[src/rtl/load_store_unit.sv]
// Load/store unit: valid/ready request in, byte-lane memory access with ack timeout, aligned/extended response out.
// Optional feature macro MISALIGN_SPLIT_EN: word-crossing accesses are split into two memory accesses.
module load_store_unit #(
  parameter int XLEN    = 32,
  parameter int ADDR_W  = 32,
  parameter int TIMEOUT = 15
) (
  input  logic                clk,
  input  logic                rst,
  input  logic                req_valid,
  output logic                req_ready,
  input  logic                req_we,
  input  logic [2:0]          req_funct3,
  input  logic [ADDR_W-1:0]   req_addr,
  input  logic [XLEN-1:0]     req_wdata,
  output logic                rsp_valid,
  output logic [XLEN-1:0]     rsp_rdata,
  output logic                rsp_err,
  output logic                mem_req,
  output logic                mem_we,
  output logic [ADDR_W-1:0]   mem_addr,
  output logic [XLEN/8-1:0]   mem_be,
  output logic [XLEN-1:0]     mem_wdata,
  input  logic [XLEN-1:0]     mem_rdata,
  input  logic                mem_ack
);
  localparam int NB   = XLEN / 8;
  localparam int OFFW = $clog2(NB);
  localparam int CW   = $clog2(TIMEOUT + 1);

  typedef enum logic [1:0] {IDLE, ACC1, ACC2, RESP} state_t;
  state_t state;

  logic [OFFW-1:0]   off;
  logic [7:0]        size_mask;
  logic              illegal;
  logic              bad;
  logic              more;
  logic [NB-1:0]     be1;
  logic [XLEN-1:0]   wd1;
  logic [ADDR_W-1:0] word_addr;
  logic [XLEN-1:0]   shifted;

  logic              r_we;
  logic              r_err;
  logic [2:0]        r_funct3;
  logic [OFFW-1:0]   r_off;
  logic [CW-1:0]     cnt;
  logic [XLEN-1:0]   ld_data;

  assign off       = req_addr[OFFW-1:0];
  assign word_addr = req_addr & ~ADDR_W'(NB - 1);

  always_comb begin
    case (req_funct3[1:0])
      2'b00:   size_mask = 8'h01;
      2'b01:   size_mask = 8'h03;
      2'b10:   size_mask = 8'h0F;
      default: size_mask = 8'hFF;
    endcase
  end

  assign illegal = (req_funct3 == 3'b111) ||
                   ((XLEN == 32) && ((req_funct3 == 3'b011) || (req_funct3 == 3'b110)));

`ifdef MISALIGN_SPLIT_EN
  logic [2*NB-1:0]   be_full;
  logic [2*XLEN-1:0] wd_full;
  logic [2*XLEN-1:0] rd_pair;
  logic              split;
  logic              r_split;
  logic [NB-1:0]     r_be2;
  logic [XLEN-1:0]   r_wd2;
  logic [XLEN-1:0]   rdata_lo;
  logic [ADDR_W-1:0] r_addr2;

  // Double-width lane masks/data: the upper half is what spills into the next word.
  assign be_full = (2*NB)'(size_mask) << off;
  assign wd_full = {{XLEN{1'b0}}, req_wdata} << {off, 3'b000};
  assign split   = |be_full[2*NB-1:NB];
  assign bad     = illegal;
  assign be1     = be_full[NB-1:0];
  assign wd1     = wd_full[XLEN-1:0];
  assign more    = (state == ACC1) && r_split;
  assign rd_pair = (state == ACC2) ? {mem_rdata, rdata_lo} : {{XLEN{1'b0}}, mem_rdata};
  assign shifted = XLEN'(rd_pair >> {r_off, 3'b000});
`else
  logic misaligned;

  always_comb begin
    case (req_funct3[1:0])
      2'b00:   misaligned = 1'b0;
      2'b01:   misaligned = req_addr[0];
      2'b10:   misaligned = |req_addr[1:0];
      default: misaligned = |req_addr[2:0];
    endcase
  end

  assign bad     = illegal | misaligned;
  assign be1     = NB'(size_mask) << off;
  assign wd1     = req_wdata << {off, 3'b000};
  assign more    = 1'b0;
  assign shifted = mem_rdata >> {r_off, 3'b000};
`endif

  function automatic logic [XLEN-1:0] extend(input logic [XLEN-1:0] d, input logic [2:0] f3);
    int unsigned bits;
    int unsigned sh;
    logic [XLEN-1:0]        t;
    logic signed [XLEN-1:0] s;
    bits = 32'd8 << f3[1:0];
    if (bits >= XLEN) return d;
    sh = XLEN - bits;
    t  = d << sh;
    s  = t;
    s  = s >>> sh;
    return f3[2] ? (t >> sh) : s;
  endfunction

  always_ff @(posedge clk or negedge rst) begin
    if (!rst) begin
      state     <= IDLE;
      req_ready <= 1'b0;
      rsp_valid <= 1'b0;
      rsp_rdata <= '0;
      rsp_err   <= 1'b0;
      mem_req   <= 1'b0;
      mem_we    <= 1'b0;
      mem_addr  <= '0;
      mem_be    <= '0;
      mem_wdata <= '0;
      r_we      <= 1'b0;
      r_err     <= 1'b0;
      r_funct3  <= '0;
      r_off     <= '0;
      cnt       <= '0;
      ld_data   <= '0;
`ifdef MISALIGN_SPLIT_EN
      r_split   <= 1'b0;
      r_be2     <= '0;
      r_wd2     <= '0;
      rdata_lo  <= '0;
      r_addr2   <= '0;
`endif
    end else begin
      rsp_valid <= 1'b0;
      rsp_err   <= 1'b0;
      rsp_rdata <= '0;
      case (state)
        IDLE: begin
          req_ready <= 1'b1;
          if (req_valid && req_ready) begin
            req_ready <= 1'b0;
            r_we      <= req_we;
            r_funct3  <= req_funct3;
            r_off     <= off;
            cnt       <= '0;
            ld_data   <= '0;
            if (bad) begin
              r_err <= 1'b1;
              state <= RESP;
            end else begin
              r_err     <= 1'b0;
              state     <= ACC1;
              mem_req   <= 1'b1;
              mem_we    <= req_we;
              mem_addr  <= word_addr;
              mem_be    <= be1;
              mem_wdata <= wd1;
`ifdef MISALIGN_SPLIT_EN
              r_split   <= split;
              r_be2     <= be_full[2*NB-1:NB];
              r_wd2     <= wd_full[2*XLEN-1:XLEN];
              r_addr2   <= word_addr + ADDR_W'(NB);
`endif
            end
          end
        end
        ACC1, ACC2: begin
          if (mem_ack && more) begin
            state <= ACC2;
            cnt   <= '0;
`ifdef MISALIGN_SPLIT_EN
            mem_addr  <= r_addr2;
            mem_be    <= r_be2;
            mem_wdata <= r_wd2;
            rdata_lo  <= mem_rdata;
`endif
          end else if (mem_ack || (cnt == CW'(TIMEOUT - 1))) begin
            state     <= RESP;
            mem_req   <= 1'b0;
            mem_we    <= 1'b0;
            mem_addr  <= '0;
            mem_be    <= '0;
            mem_wdata <= '0;
            r_err     <= !mem_ack;
            ld_data   <= mem_ack ? extend(shifted, r_funct3) : '0;
          end else begin
            cnt <= cnt + 1'b1;
          end
        end
        RESP: begin
          rsp_valid <= 1'b1;
          rsp_err   <= r_err;
          rsp_rdata <= (r_we || r_err) ? '0 : ld_data;
          req_ready <= 1'b1;
          state     <= IDLE;
        end
        default: state <= IDLE;
      endcase
    end
  end

endmodule
[config.mk]
export PLATFORM = ihp-sg13g2
export DESIGN_NAME = load_store_unit
export DESIGN_NICKNAME = d
export VERILOG_FILES = /design/src/rtl/load_store_unit.sv
export SDC_FILE = /design/constraint.sdc
export NUM_CORES = 1
export LEC_CHECK = 0
export BUFFER_PORTS_ARGS = -buffer_cell sg13g2_buf_4
export CORE_MARGIN = 20
export CORE_UTILIZATION = 40
export DETAILED_ROUTE_END_ITERATION = 10
export PLACE_DENSITY = 0.68
export REMOVE_ABC_BUFFERS = 1
export SYNTH_ARGS = -nofsm -noshare
export SYNTH_HDL_FRONTEND = slang
export SYNTH_SLANG_ARGS = --single-unit
[constraint.sdc]
create_clock -name clk -period 1.3 [get_ports clk]
set_input_delay 0.26 -clock clk [delete_from_list [all_inputs] [get_ports clk]]
set_output_delay 0.26 -clock clk [all_outputs]
set_load 0.02 [all_outputs]
==> out/metrics.cfg, run 1 <==
[sta]
grt_setup_unrepaired = false
period_share_pct = 93.10
setup_viol = 0
tns_ns = 0
skew_ns = 0.008585
period_minus_slack_ns = 1.210
worst-slew-pin-transition_ns = 0.2880
fmax_ghz = 0.8262
final_max_slew_viol_count = 0
hold_viol = 0
drv_fanout = 1
relSlewSlack_pct = 88.51

[clocking]
clk_root_buffer_cell = buf_8
cts_max_path_buffers = 3
cts_sinks = 148
holdBufCountCts = 0
path_clk_slew_ns = 0.03
worstSkewPairLatency_ns = 0.37
h-tree-depth = 5
cts_tree = done
numCtsBuffers = 49

[route]
postRouteAntennaNets = 0
via_per_inst = 5.692
vias = 5476
route.metal3.wl_microns = 14500
totalWireLength_microns = 29450
metal4_length_microns = 322
drt-pass1-iter-count = 4
drc = 0
wl_per_cell_microns = 30.61
drt_iter0_drc = 195
metal2_length_microns = 14620

[worst_setup_path]
r2r_start = r_off[1]
startpoint_type = flip-flop
worst_path_max_delay_cell = dfrbpq_1
r2r_cells = 7
cp_cell_sequence = buf_2 > buf_1 > buf_1 > nand2b_1 > nand3_1 > nand3_1 > o21ai_1
ff2ff_setup_slack_ns = 0.09
cp-startpoint = r_off[1]
cp.arrival_ns = 1.45
critPathRequiredTime_ns = 1.54
critPathMaxFanout = 8
end_kind = flip-flop
timing.rr.end = ld_data[6]
crit_end = ld_data[6]
crit_type = reg -> reg
cpPeakStageDelay_ns = 0.25

[run_status]
violations = max-fanout violations
status = complete, but fails checks

[worst_hold_path]
hold_path_depth = 2
worst_hold_path_type = in -> reg

[die]
die_x_microns = 220.2
dieArea_sq_mm = 0.04850
rows = 46
pin_count = 209
tap-cell-count = 0
die_h_microns = 220.2
coreArea_sq_mm = 0.03130
start_util_pct = 41.51

[synth]
ys_types = 32
netlist_area_sq_mm = 0.01299
synth_seq_cells = 148
syn_inst = 635
ys_warn_count = 1
synth_area_per_cell_sq_um = 20.46
yosysSeqAreaShare_pct = 55.80

[final_layout]
final_nets = 1056
final_core_utilization_pct = 57.64
syn2layout_area_growth_pct = 38.85
drive_gt1_share_pct = 32.12
layout.cells.non_filler = 962
antennaDiodeCount = 0

[place]
post-place-cells = 900
dpl.hpwl_microns = 24000
gp_congestion = 0.5952
io_buffer_count = 206

[power_and_ir_drop]
powerDensity_mw_per_mm2 = 1173
total_power_mw = 21.17
p_clk_share_pct = 24.8
pwr-share-comb_pct = 32.5
leakagePower_nw = 994.6
power.internal_mw = 15.82
ir_drop_mv = 13.12
p_switching_mw = 5.350
switching_share_pct = 25.28
pwr-share-seq_pct = 42.7

[run]
cap_violations = 0

[global_route]
antenna_found_initial = 0
grt_first_pass_wirelength_microns = 44930
first_global_vias = 6170
grt_remaining_overflow = 0
grt_max_degree = 17
grt_use_total_pct = 8.132

-- cell families after synthesis --
kind of cell    synth area share, %
simple gates                  15.92
flops                         55.80
mux                           16.51
compound gates                5.793
buf+inv                       5.474
xor+xnor                     0.4469
other cells                 0.05586
-- Yosys cell counts --
library cell	instances	area share (%)
or4_1	1	0.11
nor2b_2	1	0.098
nand3_1	14	0.98
mux2_1	114	16
buf_8	6	1.1
nor3_1	14	0.98
a22oi_1	9	0.75
a221oi_1	10	1.1
xor2_1	2	0.22
and2_1	85	5.9
nor2_1	34	1.9
nor2b_1	2	0.14
inv_1	20	0.84
xnor2_1	2	0.22
a21o_1	3	0.29
buf_16	3	1.0
or2_1	8	0.56
dfrbpq_1	148	56
tielo	1	0.056
buf_1	20	1.1
nand2b_1	9	0.63
mux4_1	2	0.59
buf_4	3	0.34
nor4_2	3	0.50
nor3_2	3	0.38
a21oi_1	7	0.49
nor2_2	2	0.17
nand2_1	29	1.6
nand4_1	2	0.17
o21ai_1	45	3.1
buf_2	15	1.0
nand3b_1	18	1.8
-- routing by layer --
layer,vias to the layer above,share of wire (%),track usage [%]
Metal4,0,1.1,0
Metal1,2947,-,-
Metal3,68,49,14.11
Metal5,-,0,0
Metal2,2461,50,18.90
-- layout make-up --
class | count | area (sq um)
fillers | 1628 | 13260
flip-flops and latches | 148 | 7250
multi-input cells | 419 | 5028
repair buffers | 312 | 4070
clock buffers | 49 | 1504
inverters | 20 | 108.9
clock inverters | 12 | 65.32
tie cells | 2 | 14.52
-- how the worst min path moves through the flow --
stage                        startpoint      endpoint
after floorplan              ld_data[0]  rsp_rdata[0]
after global placement       ld_data[5]  rsp_rdata[5]
after detailed placement     ld_data[0]  rsp_rdata[0]
after CTS                 req_funct3[2]   r_funct3[2]
after global routing      req_funct3[2]   r_funct3[2]
final                            req_we          r_we
-- registers in the layout, summed over array words and instances (netlist names) --
signal     flops
req_ready      1
cnt            4
rsp_valid      1
state          2
r_we           1
ld_data       32
mem_we         1
mem_addr      30
r_off          2
r_err          1
mem_req        1
mem_wdata     32
r_funct3       3
mem_be         4
rsp_err        1
rsp_rdata     32
-- through the flow --
stage	hold WS [ns]	worst slack, ns	instance area [sq um]
floorplan	0.2544	-2.156	12400
global placement	0.2643	0.04600	16460
detailed placement	0.2609	-0.003063	16460
CTS	0.07163	0.05506	18030
global route	0.06848	0.01254	18040
finish	0.09448	0.08969	18040
-- power by group through the flow --
| stage | Clock (mW) | Sequential [mW] | Combinational, mW |
|---|---|---|---|
| 3_5_place_dp | 0 | 9.09 | 6.90 |
| 6_report | 5.24 | 9.04 | 6.88 |
| 3_3_place_gp | 0 | 9.07 | 6.75 |
| 2_1_floorplan | 0 | 9.36 | 3.14 |
| 4_1_cts | 5.31 | 9.06 | 6.91 |
| 5_1_grt | 5.53 | 9.18 | 7.45 |
-- cell usage in the layout (no fill, tap or decap), drive strengths merged --
cell,netlist,final
buf,47,361
dfrbpq,148,148
mux2,114,114
and2,85,85
o21ai,45,45
nor2,36,36
inv,20,32
nand2,29,29
nand3b,18,18
nor3,17,17
nand3,14,14
a221oi,10,10
a22oi,9,9
nand2b,9,9
or2,8,8
a21oi,7,7
nor4,3,3
a21o,3,3
nor2b,3,3
xor2,2,2
xnor2,2,2
nand4,2,2
mux4,2,2
tielo,1,2
or4,1,1
-- critical path, delay by kind of cell (launching register included) --
| family | cells | cell delay [ns] |
|---|---|---|
| compound gates | 1 | 0.07 |
| simple gates | 3 | 0.28 |
| flops | 1 | 0.25 |
| buf+inv | 3 | 0.49 |
-- repair_timing --
item | CTS | global route
setup endpoints to repair | 0 | 14
setup buffers | 0 | 1
resized for setup | 0 | 1
Power figures use the tool's default switching activity.
==> run 2, diff against run 1 <==
Settings changed: CORE_ASPECT_RATIO set to 0.6.
==> run 2 against run 1 <==
The flow still finishes with violations (max-fanout violations). First-iteration DRC count shrank 13%. Highest routed layer unchanged. Largest cell class unchanged. Clock skew fell by 0.00083 ns. Flip-flop and latch count stayed put.
==> out/metrics.cfg, run 2 (synthesis results as in run 1) <==
[place]
dpl.hpwl_microns = 25550
place_area_sq_mm = 0.01663
io_buffer_count = 206
gp_congestion = 0.4907
dp_slack_ns = -0.01635

[route]
via_per_inst = 5.711
metal4_length_microns = 308
metal2_length_microns = 17460
drc = 0
wl_per_cell_microns = 32.16
drt_iter0_drc = 169
drt-pass1-iter-count = 4
vias = 5568
route.metal3.wl_microns = 13590
totalWireLength_microns = 31360
postRouteAntennaNets = 0

[clocking]
cts_tree = done
worstSkewPairLatency_ns = 0.36
numCtsBuffers = 49
h-tree-depth = 5
postCtsResizedCells = 0
cts_max_path_buffers = 3
holdBufCountCts = 0
clk_root_buffer_cell = buf_8
cts_setup_buffers = 0
cts_sinks = 148
path_clk_slew_ns = 0.03

[power_and_ir_drop]
powerDensity_mw_per_mm2 = 1175
ir_drop_mv = 13.88
leakagePower_nw = 1009

[final_layout]
reg_top3 = ld_data x32, mem_wdata x32, rsp_rdata x32
multiInputGateArea_sq_mm = 0.005024
drive_gt1_share_pct = 32.10
syn2layout_area_growth_pct = 40.08
mostFrequentLayoutCell = buf_4
regArea_sq_mm = 0.007250
fillCellCount = 1623
final_core_utilization_pct = 57.57
final_nets = 1069
layout_common_cells = 214 x buf_4, 148 x dfrbpq_1, 114 x mux2_1
antennaDiodeCount = 0
final_area_sq_mm = 0.01820

[sta]
worst-slew-pin-transition_ns = 0.3421
hold_slack_ns = 0.09721
relSlewSlack_pct = 86.36
skew_ns = 0.007760
fin_ws_ns = 0.04930
drv_fanout = 1
setup_viol = 0
fmax_ghz = 0.7996
final_max_slew_viol_count = 0
period_minus_slack_ns = 1.251
period_share_pct = 96.21
grt_setup_unrepaired = false
hold_viol = 0

[worst_setup_path]
end_kind = flip-flop
worst_path_max_delay_cell = dfrbpq_1
crit_type = reg -> reg
cp-startpoint = r_off[0]
cp_num_buf_inv = 1
critPathMaxFanout = 8
cpLargestDelayFamily = compound AO/OA/AOI/OAI gates
cpPeakStageDelay_ns = 0.29
startpoint_type = flip-flop
critPathRequiredTime_ns = 1.53
cp_cell_sequence = inv_1 > nor3_2 > a221oi_1 > o21ai_1
r2r_start = r_off[0]
cp.arrival_ns = 1.48

[global_route]
first_global_vias = 6243
grt_use_total_pct = 8.461
grt_remaining_overflow = 0
antenna_found_initial = 0
grt_max_degree = 17
grt_first_pass_wirelength_microns = 46920

[worst_hold_path]
worst_hold_path_type = in -> reg
min_from = req_we

[run_status]
status = complete, but fails checks
violations = max-fanout violations

[die]
rows = 36
die_h_microns = 179.6
start_util_pct = 41.10
pin_count = 209
tap-cell-count = 0
coreArea_sq_mm = 0.03161
die_x_microns = 272.7
dieArea_sq_mm = 0.04897

[run]
cap_violations = 0

[run 2: power by group]
group	internal [mW]	switching, mW
Combinational	3.84	3.27
Clock	3.67	1.61
Sequential	8.39	0.612
[run 2: area by class of cell]
| cell class | instances | area share, % |
|---|---|---|
| Clock inverter | 12 | 0.3589 |
| Multi-Input combinational cell | 419 | 27.60 |
| Timing Repair Buffer | 325 | 23.26 |
| Inverter | 20 | 0.5981 |
| Sequential cell | 148 | 39.84 |
| Clock buffer | 49 | 8.264 |
| Tie cell | 2 | 0.07975 |
[run 2: metrics by stage]
step | std cells | power, mW | setup TNS, ns
5_1_grt | 975 | 22.36 | 0
6_report | 975 | 21.39 | 0
4_1_cts | 975 | 21.50 | 0
3_3_place_gp | 912 | 16.10 | 0
3_5_place_dp | 914 | 16.18 | -0.02643
2_1_floorplan | 589 | 12.51 | -159.91
[run 2: per-layer routing]
metal	global-route usage (%)	part of all wire [%]	up-vias
Metal2	21.13	56	2553
Metal3	13.57	43	44
Metal4	0	0.98	0
Metal5	0	0	-
Metal1	-	-	2971
[run 2: worst paths after layout]
path                                 to  slack [ns]  cells past startpoint
max                         ld_data[10]        0.05                      4
min                                r_we         0.1                      2
max reg2reg                 ld_data[10]        0.05                      4
min reg2reg                rsp_rdata[3]        0.26                      1
max in group asynchronous  mem_addr[27]        0.54                      4
min in group asynchronous   ld_data[22]        0.13                      1
==> run 3, diff against run 2 <==
Settings changed: BUFFER_PORTS_ARGS -buffer_cell sg13g2_buf_4 to unset, CORE_UTILIZATION 40 to 45, DONT_BUFFER_PORTS set to 1, PLACE_DENSITY 0.68 to 0.66.
==> run 3 against run 2 <==
The flow still finishes with violations (max-fanout violations). Final cell count is 26% lower. Clock skew is 0.0029 ns lower. Sequential power is 7.4% higher. Sequential share of layout area is 9.7 points higher. Worst hold slack worse by 0.085 ns. Fmax is 2.3% higher. Largest cell class unchanged. Largest power group unchanged. Highest routed layer unchanged.
==> out/metrics.cfg, run 3 (synthesis results as in run 1) <==
[final_layout]
drive_gt1_share_pct = 13.37
mostFrequentLayoutCell = dfrbpq_1
layout_common_cells = 148 x dfrbpq_1, 114 x mux2_1, 85 x and2_1
reg_top3 = ld_data x32, mem_wdata x32, rsp_rdata x32
final_nets = 812
syn2layout_area_growth_pct = 12.61
antennaDiodeCount = 0

[clocking]
h-tree-depth = 5
numCtsBuffers = 49
path_clk_slew_ns = 0.03
clk_root_buffer_cell = buf_8
holdBufCountCts = 0
cts_max_path_buffers = 3
worstSkewPairLatency_ns = 0.36
cts_tree = done
cts_sinks = 148

[route]
drt-pass1-iter-count = 4
totalWireLength_microns = 27400
vias = 4868
postRouteAntennaNets = 0
drc = 0
drt_iter0_drc = 195
wl_per_cell_microns = 38.16
via_per_inst = 6.780

[place]
io_buffer_count = 0
dpl.hpwl_microns = 21030
dp_slack_ns = -0.005622
gp_congestion = 0.5584

[die]
rows = 34
dieArea_sq_mm = 0.04451
start_util_pct = 46.19
pin_count = 209
tap-cell-count = 0
die_x_microns = 259.4
coreArea_sq_mm = 0.02813
die_h_microns = 171.6

[global_route]
grt_use_total_pct = 8.088
first_global_vias = 5172
grt_first_pass_wirelength_microns = 40210
antenna_found_initial = 0
grt_remaining_overflow = 0
grt_max_degree = 149

[worst_setup_path]
end_kind = flip-flop
worst_path_max_delay_cell = mux2_1
startpoint_type = flip-flop
crit_type = reg -> reg
critPathMaxFanout = 7
cp_cell_sequence = and2_1 > a21o_1 > a22oi_1 > buf_2 > buf_8 > buf_2 > mux2_1
crit_top_cell = buf_2
cp_num_buf_inv = 3
cp.arrival_ns = 1.46
cpLargestDelayFamily = buffers and inverters
cpPeakStageDelay_ns = 0.20
critPathRequiredTime_ns = 1.54

[run_status]
violations = max-fanout violations
status = complete, but fails checks

[sta]
hold_slack_ns = 0.01211
period_share_pct = 94.02
drv_fanout = 1
fin_ws_ns = 0.07769
final_max_slew_viol_count = 0
setup_viol = 0
worst-slew-pin-transition_ns = 0.3118
fmax_ghz = 0.8181
skew_ns = 0.004871
relSlewSlack_pct = 87.56
hold_viol = 0
period_minus_slack_ns = 1.222
tns_ns = 0

[power_and_ir_drop]
leakagePower_nw = 957.8
ir_drop_mv = 22.88
powerDensity_mw_per_mm2 = 1347

[worst_hold_path]
worst_hold_path_type = in -> async

[run]
cap_violations = 0

[run 3: changes by cell type in the layout (fill, tap and decap cells not counted)]
cell	delta
nand2_2	+1
nand2_1	-1
nor2_2	+1
buf_16	-2
nor2_1	-1
buf_8	-9
buf_4	-204
buf_2	-4
buf_1	-38
[run 3: layout make-up]
cell class	count	area, sq um
tie cells	2	14.52
repair buffers	68	656.8
clock buffers	49	1504
clock inverters	12	65.32
inverters	20	108.9
fillers	1481	13500
flip-flops and latches	148	7250
multi-input cells	419	5031
[run 3: per-stage QoR]
step	instances	power, mW	instance area, sq um	util, %
2_1_floorplan	589	12.51	12400	-
3_3_place_gp	654	14.28	13010	46.27
3_5_place_dp	654	14.43	13010	46.27
4_1_cts	715	19.74	14580	51.84
5_1_grt	718	20.58	14630	52.01
6_report	718	19.71	14630	52.01
[run 3: worst paths after layout]
check,start,cells past startpoint,slack [ns],endpoint
worst max-delay path,cnt[1],7,0.08,mem_addr[4]
worst min-delay path,rst,0,0.01,rsp_rdata[3]
worst max register to register,cnt[1],7,0.08,mem_addr[4]
worst min register to register,ld_data[1],1,0.27,rsp_rdata[1]
max in group asynchronous,rst,0,1.15,mem_addr[20]
min in group clk,req_addr[0],2,0.01,r_off[0]
[run 3: per-layer routing]
layer	GRT usage, %	wire length, microns	vias to the layer above
Metal1	-	-	2450
Metal2	20.59	14730	2328
Metal3	12.51	11940	90
Metal4	0.3536	730	0
Metal5	0	0	-
[run 3: where the power goes]
group	internal, mW	switching [mW]
Clock	3.67	1.59
Sequential	8.40	1.27
Combinational	2.57	2.20
[run 3: what timing repair did]
action | in CTS | in global routing
setup endpoints to repair | 0 | 40
gates resized for setup | 0 | 9
setup buffers | 0 | 3
